`src/rtl/instruction_fetch_pkg.sv`:
```
// Shared types for the fetch front end: FSM states, the buffered {pc, instr}
// entry and the word-alignment helper.
package instruction_fetch_pkg;

   typedef enum logic [1:0] {
      IDLE  = 2'd0,
      FETCH = 2'd1,
      DRAIN = 2'd2
   } fetch_state_t;

   localparam int unsigned INSTR_BYTES = 4;

   typedef struct packed {
      logic [31:0] pc;
      logic [31:0] instr;
   } fetch_entry_t;

   function automatic logic [31:0] align_word(input logic [31:0] addr);
      return {addr[31:2], 2'b00};
   endfunction

endpackage

```
`src/rtl/instruction_fetch_fetch_fifo.sv`:
```
// fetch_fifo: synchronous FIFO of fetch_entry_t with flush and a registered
// head entry, plus its overflow checker.
module fetch_fifo_chk (
   input logic clk,
   input logic rstf,
   input logic push,
   input logic full
);
   a_no_overflow: assert property (@(posedge clk) disable iff (!rstf) !(push && full));
endmodule

module fetch_fifo
   import instruction_fetch_pkg::*;
#(
   parameter  int unsigned DEPTH = 4,
   localparam int unsigned CW    = $clog2(DEPTH + 1),
   localparam int unsigned PW    = $clog2(DEPTH)
) (
   input  logic         clk,
   input  logic         rstf,
   input  logic         push,
   input  fetch_entry_t push_data,
   input  logic         pop,
   input  logic         flush,
   output logic [CW-1:0] count,
   output logic         empty,
   output fetch_entry_t head
);

   fetch_entry_t      mem_q [DEPTH];
   fetch_entry_t      head_q, head_d;
   logic [PW-1:0]     wr_ptr_q, wr_ptr_d, rd_ptr_q, rd_ptr_d;
   logic [CW-1:0]     count_q, count_d, remain_s;
   logic              do_pop_s, we_s, full_s;

   assign full_s = (count_q == CW'(DEPTH));
   assign count  = count_q;
   assign empty  = (count_q == CW'(0));
   assign head   = head_q;

   // The head is precomputed so the consumer only ever sees flop outputs.
   always_comb begin
      do_pop_s = pop && (count_q != CW'(0));
      remain_s = count_q - CW'(do_pop_s);
      we_s     = 1'b0;
      wr_ptr_d = wr_ptr_q;
      rd_ptr_d = rd_ptr_q;
      count_d  = count_q;
      head_d   = head_q;
      if (flush) begin
         wr_ptr_d = PW'(0);
         rd_ptr_d = PW'(0);
         count_d  = CW'(0);
         head_d   = fetch_entry_t'(64'h0);
      end else begin
         we_s     = push;
         wr_ptr_d = push ? wr_ptr_q + PW'(1) : wr_ptr_q;
         rd_ptr_d = do_pop_s ? rd_ptr_q + PW'(1) : rd_ptr_q;
         count_d  = remain_s + CW'(push);
         if (remain_s != CW'(0)) begin
            head_d = mem_q[rd_ptr_d];
         end else if (push) begin
            head_d = push_data;
         end else begin
            head_d = head_q;
         end
      end
   end

   always_ff @(posedge clk) begin
      if (we_s) begin
         mem_q[wr_ptr_q] <= push_data;
      end
   end

   always_ff @(posedge clk or negedge rstf) begin
      if (!rstf) begin
         wr_ptr_q <= PW'(0);
         rd_ptr_q <= PW'(0);
         count_q  <= CW'(0);
         head_q   <= fetch_entry_t'(64'h0);
      end else begin
         wr_ptr_q <= wr_ptr_d;
         rd_ptr_q <= rd_ptr_d;
         count_q  <= count_d;
         head_q   <= head_d;
      end
   end

   fetch_fifo_chk u_chk (
      .clk  (clk),
      .rstf (rstf),
      .push (push),
      .full (full_s)
   );

endmodule

```
`src/rtl/instruction_fetch.sv`:
```
// instruction_fetch: PC generation, in-order imem word reads and a buffered
// {pc, instr} stream to decode. IFETCH_PERF_CNT_EN adds fetch/stall counters.
module instruction_fetch
   import instruction_fetch_pkg::*;
#(
   parameter logic [31:0] RESET_PC   = 32'h0000_0000,
   parameter int unsigned FIFO_DEPTH = 4
) (
   input  logic        clk,
   input  logic        rstf,
   output logic        imem_req_valid,
   input  logic        imem_req_ready,
   output logic [31:0] imem_req_addr,
   input  logic        imem_rsp_valid,
   input  logic [31:0] imem_rsp_data,
   input  logic        redirect_valid,
   input  logic [31:0] redirect_pc,
   output logic [31:0] i_instr,
   output logic        i_instr_valid,
   input  logic        i_instr_ready,
   output logic [31:0] oPC
`ifdef IFETCH_PERF_CNT_EN
   ,
   output logic [31:0] perf_fetched,
   output logic [31:0] perf_stall
`endif
);

   localparam int unsigned CW = $clog2(FIFO_DEPTH + 1);
   localparam int unsigned SW = CW + 1;

   fetch_state_t  state_q, state_d;
   logic [31:0]   req_pc_q, req_pc_d, rsp_pc_q, rsp_pc_d;
   logic [CW-1:0] outstanding_q, outstanding_d, drop_cnt_q, drop_cnt_d;
   logic [CW-1:0] drop_next_s, fifo_count_s;
   logic          fifo_empty_s, credit_ok_s, req_hs_s, push_s, pop_s;
   fetch_entry_t  fifo_head_s, push_entry_s;

   // In-flight plus buffered instructions never exceed the buffer size.
   assign credit_ok_s   = ({1'b0, outstanding_q} + {1'b0, fifo_count_s}) < SW'(FIFO_DEPTH);
   assign imem_req_addr = req_pc_q;
   assign i_instr       = fifo_head_s.instr;
   assign oPC           = fifo_head_s.pc;
   assign push_entry_s  = '{pc: rsp_pc_q, instr: imem_rsp_data};

   always_comb begin
      imem_req_valid = (state_q == FETCH) && !redirect_valid && credit_ok_s;
      req_hs_s       = imem_req_valid && imem_req_ready;
      i_instr_valid  = !fifo_empty_s && !redirect_valid;
      pop_s          = i_instr_valid && i_instr_ready;
      push_s         = imem_rsp_valid && (drop_cnt_q == CW'(0)) && !redirect_valid;
      if (imem_rsp_valid && (outstanding_q != CW'(0))) begin
         drop_next_s = outstanding_q - CW'(1);
      end else begin
         drop_next_s = outstanding_q;
      end
      outstanding_d = outstanding_q + CW'(req_hs_s) - CW'(imem_rsp_valid);
      req_pc_d      = req_hs_s ? req_pc_q + 32'(INSTR_BYTES) : req_pc_q;
      rsp_pc_d      = push_s ? rsp_pc_q + 32'(INSTR_BYTES) : rsp_pc_q;
      if (imem_rsp_valid && (drop_cnt_q != CW'(0))) begin
         drop_cnt_d = drop_cnt_q - CW'(1);
      end else begin
         drop_cnt_d = drop_cnt_q;
      end
      state_d = state_q;
      case (state_q)
         IDLE:  state_d = FETCH;
         FETCH: begin
            if (redirect_valid && (drop_next_s != CW'(0))) begin
               state_d    = DRAIN;
               drop_cnt_d = drop_next_s;
            end else begin
               state_d = FETCH;
            end
         end
         // A redirect here only moves the PC: everything in flight is already stale.
         DRAIN: state_d = (drop_cnt_d == CW'(0)) ? FETCH : DRAIN;
         default: state_d = IDLE;
      endcase
      if (redirect_valid) begin
         req_pc_d = align_word(redirect_pc);
         rsp_pc_d = align_word(redirect_pc);
      end else begin
         req_pc_d = req_pc_d;
      end
   end

   always_ff @(posedge clk or negedge rstf) begin
      if (!rstf) begin
         state_q       <= IDLE;
         req_pc_q      <= RESET_PC;
         rsp_pc_q      <= RESET_PC;
         outstanding_q <= CW'(0);
         drop_cnt_q    <= CW'(0);
      end else begin
         state_q       <= state_d;
         req_pc_q      <= req_pc_d;
         rsp_pc_q      <= rsp_pc_d;
         outstanding_q <= outstanding_d;
         drop_cnt_q    <= drop_cnt_d;
      end
   end

   fetch_fifo #(.DEPTH(FIFO_DEPTH)) u_fifo (
      .clk       (clk),
      .rstf      (rstf),
      .push      (push_s),
      .push_data (push_entry_s),
      .pop       (pop_s),
      .flush     (redirect_valid),
      .count     (fifo_count_s),
      .empty     (fifo_empty_s),
      .head      (fifo_head_s)
   );

`ifdef IFETCH_PERF_CNT_EN
   logic [31:0] perf_fetched_q, perf_fetched_d, perf_stall_q, perf_stall_d;

   always_comb begin
      perf_fetched_d = pop_s ? perf_fetched_q + 32'd1 : perf_fetched_q;
      if ((state_q == FETCH) && !imem_req_valid && !redirect_valid) begin
         perf_stall_d = perf_stall_q + 32'd1;
      end else begin
         perf_stall_d = perf_stall_q;
      end
   end

   always_ff @(posedge clk or negedge rstf) begin
      if (!rstf) begin
         perf_fetched_q <= 32'h0;
         perf_stall_q   <= 32'h0;
      end else begin
         perf_fetched_q <= perf_fetched_d;
         perf_stall_q   <= perf_stall_d;
      end
   end

   assign perf_fetched = perf_fetched_q;
   assign perf_stall   = perf_stall_q;
`endif

endmodule
```
`config.mk`:
```
export PLATFORM = asap7
export DESIGN_NAME = instruction_fetch
export DESIGN_NICKNAME = d
export VERILOG_FILES = /design/src/rtl/instruction_fetch_pkg.sv /design/src/rtl/instruction_fetch_fetch_fifo.sv /design/src/rtl/instruction_fetch.sv
export SDC_FILE = /design/constraint.sdc
export NUM_CORES = 1
export LEC_CHECK = 0
export BUFFER_PORTS_ARGS = -buffer_cell BUFx4_ASAP7_75t_R
export CORE_MARGIN = 1
export CORE_UTILIZATION = 55
export CORNER = TC
export CTS_BUF_LIST = BUFx2_ASAP7_75t_R BUFx4_ASAP7_75t_R BUFx8_ASAP7_75t_R
export CTS_CLUSTER_SIZE = 40
export DETAILED_ROUTE_END_ITERATION = 10
export GPL_TIMING_DRIVEN = 0
export PLACE_DENSITY = 0.74
export SLEW_MARGIN = 20
export SYNTH_ARGS = -nofsm -noshare
export SYNTH_HDL_FRONTEND = slang
export SYNTH_SLANG_ARGS = --single-unit
```
`constraint.sdc`:
```
# times in ps, capacitances in fF
create_clock -name clk -period 740 [get_ports clk]
set_clock_uncertainty 20 [all_clocks]
set_input_delay 74 -clock clk [delete_from_list [all_inputs] [get_ports clk]]
set_output_delay 74 -clock clk [all_outputs]
set_load 2 [all_outputs]
```
# [Yosys cells after proc, flatten, opt, wreduce, memory -nomap -nowiden]
# Memories as Yosys holds them, arrays and structs flattened.
# Cells that the tools add are included.
[op_classes] add_sub_neg=11 n_reduce_logical=25 eq_ne=2 mux=22 order_cmp=1
[op_table] op="2-to-1 mux 64 bit" count=3
[op_table] op="2-to-1 mux 32 bit" count=4
[op_table] op="adder 32 x 3 -> 32 bit (second input constant)" count=2
[op_table] op="nonzero test 3 bit" count=6
[op_table] op="2-to-1 mux 3 bit" count=5
[op_table] op="2-to-1 mux 2 bit" count=6
[op_table] op="logical AND 1 bit" count=11
[op_table] op="zero test 3 bit" count=3
[op_table] op="adder 3 x 1 -> 3 bit" count=2
[op_table] op="one-hot mux 2 bit (3 select lines)" count=1
[op_table] op="subtractor 3 x 1 -> 3 bit" count=2
[op_table] op="subtractor 3 x 1 -> 3 bit (second input constant)" count=2
[op_table] op="adder 2 x 1 -> 2 bit (second input constant)" count=2
[op_table] op="adder 3 x 3 -> 4 bit" count=1
[op_table] op="less-than comparator 4 x 3 -> 1 bit (second input constant)" count=1
[op_table] op="nonzero test 2 bit" count=2
[op_table] op="2-to-1 mux 1 bit" count=3
[op_table] op="equality test 2 x 1 -> 1 bit (second input constant)" count=1
[op_table] op="equality test 2 bit (second input constant)" count=1
[op_table] op="zero test 1 bit" count=2
[op_table] op="zero test 2 bit" count=1
[totals] ram_bits=256 word_cells=72 register_bits=143 input_bits=70 n_memories=1
[mem_list] memory="u_fifo.mem_q" depth=4 word_bits=64 rd=1 rd_ports_with_merged_regs=0 wr=1 line="instruction_fetch_fetch_fifo.sv:30" source="fetch_entry_t mem_q [DEPTH];"

# [Depth between registers and ports, before layout]
# Gate-level depths: netlist of the first run.
[depth] depth_word=9 depth_mapped=11

# [Hierarchy]
# A second synthesis of the first run with hierarchy kept.
[unflattened] hier_cells=2126 area_unflattened_um2=286.322
[modules_own_cells] mod="fetch_fifo" instances=1 cells_each=1621 area_each_um2=219.881
[modules_own_cells] mod="instruction_fetch" instances=1 cells_each=505 area_each_um2=66.441

# [Worst setup path after synthesis of the first run]
# OpenSTA, ideal clock, no wires.
[synth_path] path_type="flip-flop to flip-flop" startpoint="register outstanding_q[1]" endpoint="register outstanding_q[2]" slack_ps=333.8 path_stages_with_launch=12 synth_period_minus_slack_ps=406.2 arrival_time_ps=367.3 setup_time_ps=18.9 t_required_ps=701.1 cell_sequence="DFFASRHQNx1 BUFx2 NOR2x1 OR5x1 BUFx3 NOR2x1 BUFx3 XNOR2x2 NOR2x1 FAx1 XNOR2x2 XNOR2x2"
[synth_via] elab_chain_cells=6
[synth_lines] item="start: declaration" line="instruction_fetch.sv:34" source="logic [CW-1:0] outstanding_q, outstanding_d, drop_cnt_q, drop_cnt_d;"
[synth_lines] item="start signal: assignment" line="instruction_fetch.sv:99" source="outstanding_q <= outstanding_d;"
[synth_lines] item="adder 3 x 3 -> 4 bit" line="instruction_fetch.sv:40" source="assign credit_ok_s = ({1'b0, outstanding_q} + {1'b0, fifo_count_s}) < SW'(FIFO_DEPTH);"
[synth_lines] item="less-than comparator 4 x 3 -> 1 bit" line="instruction_fetch.sv:40"
[synth_lines] item="logical AND 1 bit" line="instruction_fetch.sv:47" source="imem_req_valid = (state_q == FETCH) && !redirect_valid && credit_ok_s;"
[synth_lines] item="logical AND 1 bit" line="instruction_fetch.sv:48" source="req_hs_s = imem_req_valid && imem_req_ready;"
[synth_lines] item="adder 3 x 1 -> 3 bit *" line="instruction_fetch.sv:57" source="outstanding_d = outstanding_q + CW'(req_hs_s) - CW'(imem_rsp_valid);"
[synth_lines] item="subtractor 3 x 1 -> 3 bit *" line="instruction_fetch.sv:57"
[synth_lines] item="via outstanding_d[2]" line="instruction_fetch.sv:34"
# Mark *: on every way through the listed nets, which the timed path passes. The rest lies on a longest branch.
# A chain may end at the register's enable or synchronous reset.

# [Final worst setup path of the first run]
# Same ends and word-level chain as after synthesis.

==> Flow_metrics.wiki, run 1 <==
{| class="wikitable"
! Metric !! Value
|-
| Total wire length || ~6700 um
|-
| Synthesized netlist cell count || 2011
|-
| Hold Fails Final Rpt || 0
|-
| Floorplan die width || around 25 um
|-
| Clock input transition at the sequential cells of the worst setup and hold paths || between 10 and 15 ps
|-
| Height of the die || 24.69 um
|-
| GRT Max-Usage Layer || M2
|-
| GR Overflow Total || 0
|-
| R2R cell count || 11
|-
| Net Sw Power || 0.0007872 W
|-
| Pin count of the biggest net entering global routing || 47
|-
| Combinational fraction of design power || between 30% and 40%
|-
| P per Cell Area || about 7600 nW/um2
|-
| RR Startpoint || outstanding_q[1]
|-
| Critical path class || reg2reg
|-
| Vias per std cell || between 7 and 8
|-
| Cell internal power dissipation || around 0.0017 W
|-
| Number of DRC markers in iteration 0 || roughly 360
|-
| Static leakage power || 279.1 nW
|-
| Top-Level Pins || around 170
|-
| Relative slew slack || 54.94%
|-
| Multi-input gate area || 141.2 um2
|-
| Die footprint || slightly above 600 um2
|-
| Buffer type at the clock tree root || BUFx8
|-
| Cell area after synthesis || 283.1 um2
|-
| GR Layer Usage M3 || 28.09%
|-
| Final WS setup || a little over 300 ps
|-
| Final period demand of the worst path || around 430 ps
|-
| Most common cell after layout, fill and taps aside || AO21x1
|-
| Number of max-cap violations || 0
|-
| Overall fraction of global-route tracks in use || 13.03%
|-
| Kind of end point of the critical path || flop
|-
| Initial Util || around 56%
|-
| Total of endpoints with negative setup slack in the final report || 0
|-
| Commonest non-fill, non-tap cells in the layout || AO21x1 (273), DFFHQNx1 (248), AND2x2 (224)
|-
| Post-Place Setup Slack || approximately 310 ps
|-
| Share of synthesized area occupied by flip-flops and latches || 43.88%
|-
| Unrepaired setup endpoints after global routing || no
|-
| Aggregate negative setup slack || 0 ps
|-
| Setup Buffers After CTS || 0
|-
| Post-route DRC || 0
|-
| Worst skew pair latency || around 90 ps
|-
| Number of max-slew violations in the final report || 0
|-
| Vias in the first global route || approximately 18000
|-
| First-pass DRT Iterations || 4
|-
| TritonCTS buffer count || 47
|-
| Post-DRT Antenna Nets || 0
|-
| Fraction of registers with async set/reset || a little over a third
|-
| Routed wirelength normalized by instance count || 2.545 um
|-
| Proportion of layout cells with a drive suffix above 1 || a little over a third
|-
| Number of antenna cells inserted || 0
|-
| HPWL reported at the end of detailed placement || 4774 um
|-
| Port Buf Inserts || between 150 and 200
|-
| Via Count || 20120
|-
| CP Data Arrival Time || around 490 ps
|-
| Standard cell core area || 507.0 um2
|-
| Bufs on Longest Clock Path || 3
|-
| Post-synth cell types || 36
|-
| Worst-case vdd ir drop || roughly 3.0 mV
|-
| Global-route wire length before repair || slightly above 10000 um
|-
| Sequential Area || 124.3 um2
|-
| Hold-fix buffers at CTS || 48
|-
| Net Sw Frac || roughly a third
|-
| Avg Synthesized Cell Area || between 0.1 and 0.15 um2
|-
| Final worst path period share || slightly below 60%
|-
| Area overhead of the layout relative to synthesis || 15.72%
|-
| Grt M4 use || 2.966%
|-
| F_max || 2302 MHz
|-
| R2R Setup Slk || about 300 ps
|-
| Part of the total power dissipated in sequential elements || a little over two fifths
|-
| Run status || finished clean
|-
| Resized Gates After CTS || 0
|-
| Fraction of power consumed by the clock network || 21.3%
|-
| # fillers || around 2600
|-
| Total of flip-flops plus latches after synthesis || a little under 400
|-
| Synth Flop Type || DFFHQNx1
|-
| Largest fanout on the critical path || 10
|-
| WP data required || just under 800 ps
|-
| Number of warning messages in the yosys log || 1
|-
| Path type of the worst min-delay path || in2async
|-
| CTS tree || done
|-
| Final Wtd Congestion || around 0.57
|-
| Cell row count || 83
|-
| End of the worst register-to-register path || outstanding_q[2]
|-
| Global-route track usage on M2 || 30.06%
|-
| Crit start category || flop
|-
| Slew at the pin with the worst max-slew slack || between 100 and 150 ps
|-
| # nets final || about 2500
|-
| H-tree Lvls || 2
|-
| Sink count of the clock tree || about 390
|}
worst max path at each step:
stage / from / to / slack [ps] / depth (start not counted)
5_1_grt: outstanding_q[1] / outstanding_q[2] / 294 / 11
4_1_cts: outstanding_q[1] / outstanding_q[2] / 307 / 11
6_report: outstanding_q[1] / outstanding_q[2] / 306 / 11
2_1_floorplan: outstanding_q[1] / outstanding_q[2] / 334 / 11
3_5_place_dp: outstanding_q[1] / outstanding_q[2] / 311 / 11
3_3_place_gp: outstanding_q[1] / outstanding_q[2] / 313 / 11
power groups by stage:
| stage | registers (W) | clock network, W | logic, W |
|---|---|---|---|
| 5_1_grt | 0.00107 | 0.000548 | 0.000928 |
| 2_1_floorplan | 0.00106 | 0 | 0.000713 |
| 4_1_cts | 0.00106 | 0.000528 | 0.000890 |
| 6_report | 0.00106 | 0.000526 | 0.000890 |
| 3_3_place_gp | 0.00107 | 0 | 0.000870 |
| 3_5_place_dp | 0.00108 | 0 | 0.000882 |
metrics by stage:
step	hold slack (ps)	utilization (%)	std cells	total power (W)	cell area (um2)
floorplan	30.04	-	2150	0.001768	289.2
global placement	31.13	61.22	2476	0.001943	310.4
detailed placement	31.72	61.48	2479	0.001957	311.7
CTS	0.03914	64.62	2615	0.002476	327.6
global route	1.596	64.62	2615	0.002546	327.6
finish	2.982	64.62	2615	0.002474	327.6
cell type report:
class | instances | share of cell area, %
well taps | 166 | 1.477
plain buffers | 161 | 3.840
tie cells | 141 | 1.882
multi-input cells | 1349 | 43.11
clock buffers | 79 | 3.596
clock inverters | 9 | 0.1958
repair buffers | 211 | 6.457
inverters | 114 | 1.522
flip-flops and latches | 385 | 37.92
cells in the mapped netlist (25+ instances only):
cell type	instances	share of area (%)
AND2x2	224	6.9
AO21x1	273	8.4
AO31x2	62	5.1
AOI21x1	121	5.0
BUFx2	139	3.6
DFFASRHQNx1	137	18
DFFHQNx1	248	26
INVx1	114	1.8
NAND2x1	179	5.5
NOR2x1	147	4.5
OA21x2	41	1.5
OAI21x1	26	1.1
OAI22x1	56	2.9
OR2x2	25	0.77
OR3x1	35	1.1
OR4x1	39	1.4
sequential cells by signal (all words and copies together), names as in the netlist, 3 cells and up:
| signal | cells |
|---|---|
| outstanding_q | 3 |
| rsp_pc_q | 30 |
| u_fifo.head | 62 |
| imem_req_addr | 30 |
| u_fifo.count | 3 |
| u_fifo.mem_q | 248 |
| drop_cnt_q | 3 |
worst max-delay path: stages, from the launching register on:
cell         delay [ps]
DFFASRHQNx1          65
BUFx2                37
NOR2x1               19
OR5x1                49
BUFx3                29
NOR2x1               20
BUFx3                31
XNOR2x2              32
NOR2x1               14
FAx1                 28
XNOR2x2              42
XNOR2x2              28
metal layers:
| layer | routed length (um) | part of all wire [%] |
|---|---|---|
| M2 | 2438 | 37 |
| M3 | 3425 | 51 |
| M4 | 655 | 9.8 |
| M5 | 134 | 2.0 |
| M6 | 0 | 0 |
| M7 | 0 | 0 |
cell families after synthesis:
logic type / after synthesis / synth area share [%]
DFF: 385 / 43.88
AOI/OAI and AO/OA: 616 / 25.64
buffers and inverters: 275 / 6.205
and+or+nand+nor: 695 / 22.06
other: 2 / 0.03090
xor gates and xnor gates: 37 / 2.106
adders and majority gates: 1 / 0.07209
(Power assumes the default switching activity.)
==> run 2: changes to the inputs <==
- clock period: 740 -> 440 ps (I/O delays scaled with it)
==> Flow_metrics.wiki, run 2 (synthesized netlist as in run 1, its figures left out) <==
{| class="wikitable"
! Metric !! Value
|-
| H-tree Lvls || 2
|-
| Final Wtd Congestion || 0.5656
|-
| Post-DRT Antenna Nets || 0
|-
| WP data required || around 490 ps
|-
| Register with the most flip-flops || u_fifo.mem_q
|-
| CTS tree || done
|-
| # nets final || 2573
|-
| Pin count of the biggest net entering global routing || 47
|-
| Die footprint || a little over 600 um2
|-
| End of the worst register-to-register path || outstanding_q[2]
|-
| Vias in the first global route || 18950
|-
| Path type of the worst min-delay path || in2reg
|-
| Floorplan die width || 24.69 um
|-
| F_max || between 2000 and 2500 MHz
|-
| Cell with the biggest individual delay on the critical path || DFFASRHQNx1
|-
| Clock input transition at the sequential cells of the worst setup and hold paths || around 15 ps
|-
| Sink count of the clock tree || 385
|-
| Post-route DRC || 0
|-
| Slew at the pin with the worst max-slew slack || 148.8 ps
|-
| Proportion of layout cells with a drive suffix above 1 || between 30% and 40%
|-
| HPWL reported at the end of detailed placement || roughly 4800 um
|-
| Routed wirelength normalized by instance count || between 2 and 2.5 um
|-
| Run status || finished clean
|-
| Total of endpoints with negative setup slack in the final report || 0
|-
| Aggregate negative setup slack || 0 ps
|-
| Buffer type at the clock tree root || BUFx8
|-
| CP Data Arrival Time || 480 ps
|-
| Worst-case vdd ir drop || 5.111 mV
|-
| Vias per std cell || about 7.5
|-
| Initial Util || between 50% and 60%
|-
| Most common cell after layout, fill and taps aside || BUFx2
|-
| Relative slew slack || between 50% and 60%
|-
| Final period demand of the worst path || approximately 430 ps
|-
| Final worst path period share || slightly below 100%
|-
| Number of DRC markers in iteration 0 || about 390
|-
| Port Buf Inserts || 160
|-
| Height of the die || between 20 and 25 um
|-
| Number of max-slew violations in the final report || 0
|-
| Unrepaired setup endpoints after global routing || no
|-
| Hold path start || redirect_pc[12]
|-
| Via Count || slightly above 20000
|-
| Global-route wire length before repair || 10370 um
|-
| RR Startpoint || outstanding_q[1]
|-
| Cells along the critical path || BUFx3, NOR2x1, OR5x1, BUFx3, NOR2x1, BUFx3, XNOR2x2, NOR2x1, FAx1, XNOR2x2, XNOR2x2
|-
| Slowest Stage Delay on Critical Path || between 60 and 70 ps
|-
| Static leakage power || 285.5 nW
|-
| GR Overflow Total || 0
|-
| Crit start category || flop
|-
| Total wire length || between 6000 and 7000 um
|-
| Overall fraction of global-route tracks in use || 13.24%
|-
| TritonCTS buffer count || 47
|-
| R2R cell count || 11
|-
| Standard cell core area || approximately 510 um2
|-
| Number of max-cap violations || 0
|-
| Cell family with the largest share of critical-path delay || XOR/XNOR gates
|-
| Cell row count || between 80 and 90
|-
| Area overhead of the layout relative to synthesis || 18.09%
|-
| Hold Path Sink || rsp_pc_q[12]
|-
| Combined buffer and inverter count along the critical path || 3
|-
| Hold path depth || 5
|-
| Overall power consumption || ~0.0042 W
|-
| Largest fanout on the critical path || 10
|-
| P per Cell Area || 12500 nW/um2
|-
| R2R Setup Slk || approximately 12 ps
|-
| Worst skew pair latency || between 80 and 90 ps
|-
| Cell Count, Final, Fillers Out || 2707
|-
| Commonest non-fill, non-tap cells in the layout || BUFx2 (298), AO21x1 (273), DFFHQNx1 (248)
|-
| Bufs on Longest Clock Path || 3
|-
| Kind of end point of the critical path || flop
|-
| Top-Level Pins || around 170
|-
| Max FFs per register || about 250
|-
| First-pass DRT Iterations || 4
|-
| Hold Fails Final Rpt || 0
|-
| Inst Count DP || between 2000 and 2500
|-
| Number of antenna cells inserted || 0
|-
| Critical path class || reg2reg
|}
## run 2: changes by cell type in the layout (fill, tap and decap cells not counted)
cell	delta
BUFx3	+1
BUFx2	+91
## run 2: final cells by class
type	instances	area, um2
tie	141	6.167
sequential	385	124.3
inverter	114	4.986
timing repair buffer	303	27.86
fill	2577	172.7
buffer	161	12.60
tap	166	4.841
clock buffer	79	11.78
clock inverter	9	0.6415
multi-input combinational	1349	141.2
## run 2: repair_timing
item / in CTS / in global routing
endpoints found under the hold margin: 314 / 0
setup buffers: 0 / 0
hold buffers: 140 / 0
endpoints found under the setup margin: 0 / 1
resized for setup: 0 / 1
## run 2: stage by stage
| step | hold slack, ps | cell area [um2] | util (%) | setup slack [ps] |
|---|---|---|---|---|
| 6_report | 3.350 | 334.4 | 65.94 | 12.17 |
| 5_1_grt | 0.3050 | 334.4 | 65.94 | 2.093 |
| 4_1_cts | 0.5430 | 334.3 | 65.94 | 6.955 |
| 3_5_place_dp | 31.72 | 311.7 | 61.48 | 10.82 |
| 3_3_place_gp | 31.13 | 310.4 | 61.22 | 12.67 |
| 2_1_floorplan | 2.837 | 289.2 | - | 33.80 |
## run 2: worst register-to-register path, stage by stage, from the launching register on
cell	delay (ps)
DFFASRHQNx1	66
BUFx3	32
NOR2x1	17
OR5x1	49
BUFx3	29
NOR2x1	21
BUFx3	32
XNOR2x2	32
NOR2x1	14
FAx1	28
XNOR2x2	42
XNOR2x2	28
## run 2: layer usage
layer | wire, um | up-vias | share of wire [%] | GRT usage, %
M6 | 0 | 0 | 0 | 0
M1 | - | 7621 | - | -
M4 | 671 | 149 | 9.9 | 3.017
M7 | 0 | - | 0 | 0
M3 | 3480 | 1332 | 52 | 28.75
M2 | 2454 | 11300 | 36 | 30.23
M5 | 144 | 0 | 2.1 | 2.262
## run 2: how the worst max path moves through the flow
stage | to | start | slack (ps) | cells past startpoint
6_report | outstanding_q[2] | outstanding_q[1] | 12 | 11
3_5_place_dp | outstanding_q[2] | outstanding_q[1] | 11 | 11
4_1_cts | outstanding_q[2] | outstanding_q[1] | 7 | 11
5_1_grt | outstanding_q[2] | outstanding_q[1] | 2 | 11
3_3_place_gp | outstanding_q[2] | outstanding_q[1] | 13 | 11
2_1_floorplan | outstanding_q[2] | outstanding_q[1] | 34 | 11
## run 2: power breakdown
part / total [W] / internal, W / switching (W)
sequential: 0.00178 / 0.00152 / 0.000257
clock: 0.000886 / 0.000502 / 0.000384
combinational: 0.00151 / 0.000822 / 0.000690
==> run 3: changes to the inputs <==
--- a/config.mk
+++ b/config.mk
@@ -7,5 +7,5 @@
 export LEC_CHECK = 0
 export BUFFER_PORTS_ARGS = -buffer_cell BUFx4_ASAP7_75t_R
-export CORE_MARGIN = 1
+export CORE_MARGIN = 2
 export CORE_UTILIZATION = 55
 export CORNER = TC
@@ -14,5 +14,5 @@
 export DETAILED_ROUTE_END_ITERATION = 10
 export GPL_TIMING_DRIVEN = 0
-export PLACE_DENSITY = 0.74
+export PLACE_DENSITY = 0.85
 export SLEW_MARGIN = 20
 export SYNTH_ARGS = -nofsm -noshare
--- a/constraint.sdc
+++ b/constraint.sdc
@@ -4,3 +4,3 @@
 set_input_delay 44 -clock clk [delete_from_list [all_inputs] [get_ports clk]]
 set_output_delay 44 -clock clk [all_outputs]
-set_load 2 [all_outputs]
+set_load 10 [all_outputs]
==> Flow_metrics.wiki, run 3 (synthesized netlist as in run 1, its figures left out) <==
{| class="wikitable"
! Metric !! Value
|-
| Run status || finished clean
|-
| GRT Max-Usage Layer || M3
|-
| Net Sw Power || roughly 0.0016 W
|-
| Unrepaired setup endpoints after global routing || no
|-
| Part of the total power dissipated in sequential elements || roughly two fifths
|-
| HPWL reported at the end of detailed placement || 4875 um
|-
| Combined buffer and inverter count along the critical path || 3
|-
| Global-route track usage on M2 || between 20% and 30%
|-
| Slowest Stage Delay on Critical Path || around 60 ps
|-
| Top-Level Pins || between 150 and 200
|-
| Die footprint || slightly above 700 um2
|-
| Floorplan die width || 26.69 um
|-
| Standard cell core area || just over 500 um2
|-
| RR Startpoint || outstanding_q[1]
|-
| Worst-case vdd ir drop || ~4.4 mV
|-
| WP data required || 491 ps
|-
| Global-route wire length before repair || roughly 10000 um
|-
| Aggregate negative setup slack || 0 ps
|-
| Number of antenna cells inserted || 0
|-
| End-of-flow core utilization || between 60 and 70%
|-
| CP Data Arrival Time || approximately 470 ps
|-
| Slew at the pin with the worst max-slew slack || about 110 ps
|-
| Hold Fails Final Rpt || 0
|-
| GR Layer Usage M3 || ~25%
|-
| Grt M4 use || about 3.8%
|-
| WL M4 || 925 um
|-
| Vias in the first global route || 19160
|-
| Cell with the biggest individual delay on the critical path || DFFASRHQNx1
|-
| Crit. path cell count || 11
|-
| Post-Place Setup Slack || around 7.5 ps
|-
| H-tree Lvls || 2
|-
| Initial Util || between 50% and 60%
|-
| # nets final || around 2600
|-
| Number of DRC markers in iteration 0 || around 350
|-
| Crit start category || flop
|-
| Hold Path Sink || rsp_pc_q[3]
|-
| Via Count || around 21000
|-
| Fraction of power consumed by the clock network || approximately a fifth
|-
| Overall fraction of global-route tracks in use || between 10% and 20%
|-
| R2R cell count || 11
|-
| Port Buf Inserts || 160
|-
| Number of max-slew violations in the final report || 0
|-
| Static leakage power || ~290 nW
|-
| Relative slew slack || between 60% and 70%
|-
| Cell internal power dissipation || about 0.0028 W
|-
| Routed wirelength normalized by instance count || 2.538 um
|-
| Buffer type at the clock tree root || BUFx8
|-
| Clock input transition at the sequential cells of the worst setup and hold paths || 15 ps
|-
| # fillers || ~2400
|-
| Cells along the critical path || BUFx3, NOR2x1, OR5x1, BUFx3, NOR2x1, BUFx3, XNOR2x2, NOR2x1, FAx1, XNOR2x2, XNOR2x2
|-
| Pin count of the biggest net entering global routing || ~50
|-
| GR Overflow Total || 0
|-
| Largest fanout on the critical path || 10
|-
| Cell row count || 83
|-
| M2 wire length || around 2300 um
|-
| Vias per std cell || between 7 and 8
|-
| Register with the most flip-flops || u_fifo.mem_q
|-
| Cell Count, Final, Fillers Out || ~2700
|-
| Most common cell after layout, fill and taps aside || BUFx2
|-
| Commonest non-fill, non-tap cells in the layout || BUFx2 (293), AO21x1 (273), DFFHQNx1 (248)
|-
| Cell family with the largest share of critical-path delay || XOR/XNOR gates
|-
| Final Wtd Congestion || between 0.5 and 0.6
|-
| Final worst path period share || 95.67%
|-
| Total wire length || 6873 um
|-
| Final period demand of the worst path || around 420 ps
|-
| Wire length on M3 || 3516 um
|-
| Number of max-cap violations || 0
|-
| End of the worst register-to-register path || outstanding_q[2]
|-
| P per Cell Area || about 13000 nW/um2
|-
| TritonCTS buffer count || 46
|-
| Critical path class || reg2reg
|-
| Net Sw Frac || 35.69%
|-
| First-pass DRT Iterations || 4
|-
| Post-DRT Antenna Nets || 0
|-
| Worst skew pair latency || approximately 89 ps
|-
| Path type of the worst min-delay path || in2reg
|-
| Total of endpoints with negative setup slack in the final report || 0
|-
| F_max || 2376 MHz
|-
| Max FFs per register || between 200 and 250
|-
| Post-route DRC || 0
|-
| Kind of end point of the critical path || flop
|-
| Inst Count DP || about 2500
|-
| Bufs on Longest Clock Path || 3
|-
| CTS tree || done
|-
| Final WS setup || 19.07 ps
|-
| Height of the die || approximately 27 um
|-
| Hold path start || redirect_pc[3]
|-
| Area overhead of the layout relative to synthesis || 18.16%
|-
| WHS || about 3.4 ps
|-
| Sink count of the clock tree || just under 400
|-
| Combinational fraction of design power || 39.8%
|-
| Hold path depth || 4
|-
| R2R Setup Slk || 19 ps
|-
| Proportion of layout cells with a drive suffix above 1 || a little under two fifths
|}
run 3: cell types whose count changed in the layout (fill, tap and decap cells not counted), sizes merged:
cell     delta
BUF         -4
INV         +4
CKINVDC     +1
run 3: power groups by stage:
| stage | clock network, W | registers [W] | logic (W) |
|---|---|---|---|
| CTS | 0.000871 | 0.00178 | 0.00175 |
| finish | 0.000876 | 0.00178 | 0.00176 |
| global route | 0.000908 | 0.00180 | 0.00182 |
| floorplan | 0 | 0.00177 | 0.00143 |
| global placement | 0 | 0.00180 | 0.00170 |
| detailed placement | 0 | 0.00181 | 0.00172 |
run 3: cell type report:
| type | instances | area [um2] | area share [%] |
|---|---|---|---|
| Timing Repair Buffer | 308 | 28.12 | 8.407 |
| Clock buffer | 70 | 11.12 | 3.325 |
| Multi-Input combinational cell | 1349 | 141.2 | 42.22 |
| Tap cell | 166 | 4.841 | 1.447 |
| Tie cell | 141 | 6.167 | 1.843 |
| Inverter | 114 | 4.986 | 1.490 |
| Buffer | 161 | 12.60 | 3.765 |
| Clock inverter | 14 | 1.225 | 0.3661 |
| Sequential cell | 385 | 124.3 | 37.14 |
run 3: through the flow:
step / instance area (um2) / total power [W]
4_1_cts: 334.2 / 0.004405
5_1_grt: 334.6 / 0.004532
3_5_place_dp: 311.6 / 0.003534
2_1_floorplan: 289.2 / 0.003207
6_report: 334.6 / 0.004414
3_3_place_gp: 310.4 / 0.003502
run 3: tightest hold or removal path: stages:
cell and delay (ps):
BUFx2 15, BUFx4 24, BUFx2 21, AO21x1 20
run 3: worst max-delay path by stage:
stage                          start                to  slack [ps]
floorplan           outstanding_q[1]  outstanding_q[2]          34
global placement    outstanding_q[1]  outstanding_q[2]          15
detailed placement  outstanding_q[1]  outstanding_q[2]           8
CTS                 outstanding_q[1]  outstanding_q[2]           2
global route        outstanding_q[1]  outstanding_q[2]           4
finish              outstanding_q[1]  outstanding_q[2]          19
run 3: layer usage:
| layer | up-vias | part of all wire (%) |
|---|---|---|
| M6 | 0 | 0 |
| M1 | 7626 | - |
| M3 | 1603 | 51 |
| M2 | 11200 | 33 |
| M5 | 0 | 2.5 |
| M4 | 163 | 13 |
| M7 | - | 0 |
run 3: repair_timing:
action,4_1_cts,5_1_grt
gates resized for setup,0,1
setup buffers,0,1
hold buffers,141,3
endpoints found under the setup margin,0,1
endpoints found under the hold margin,322,4
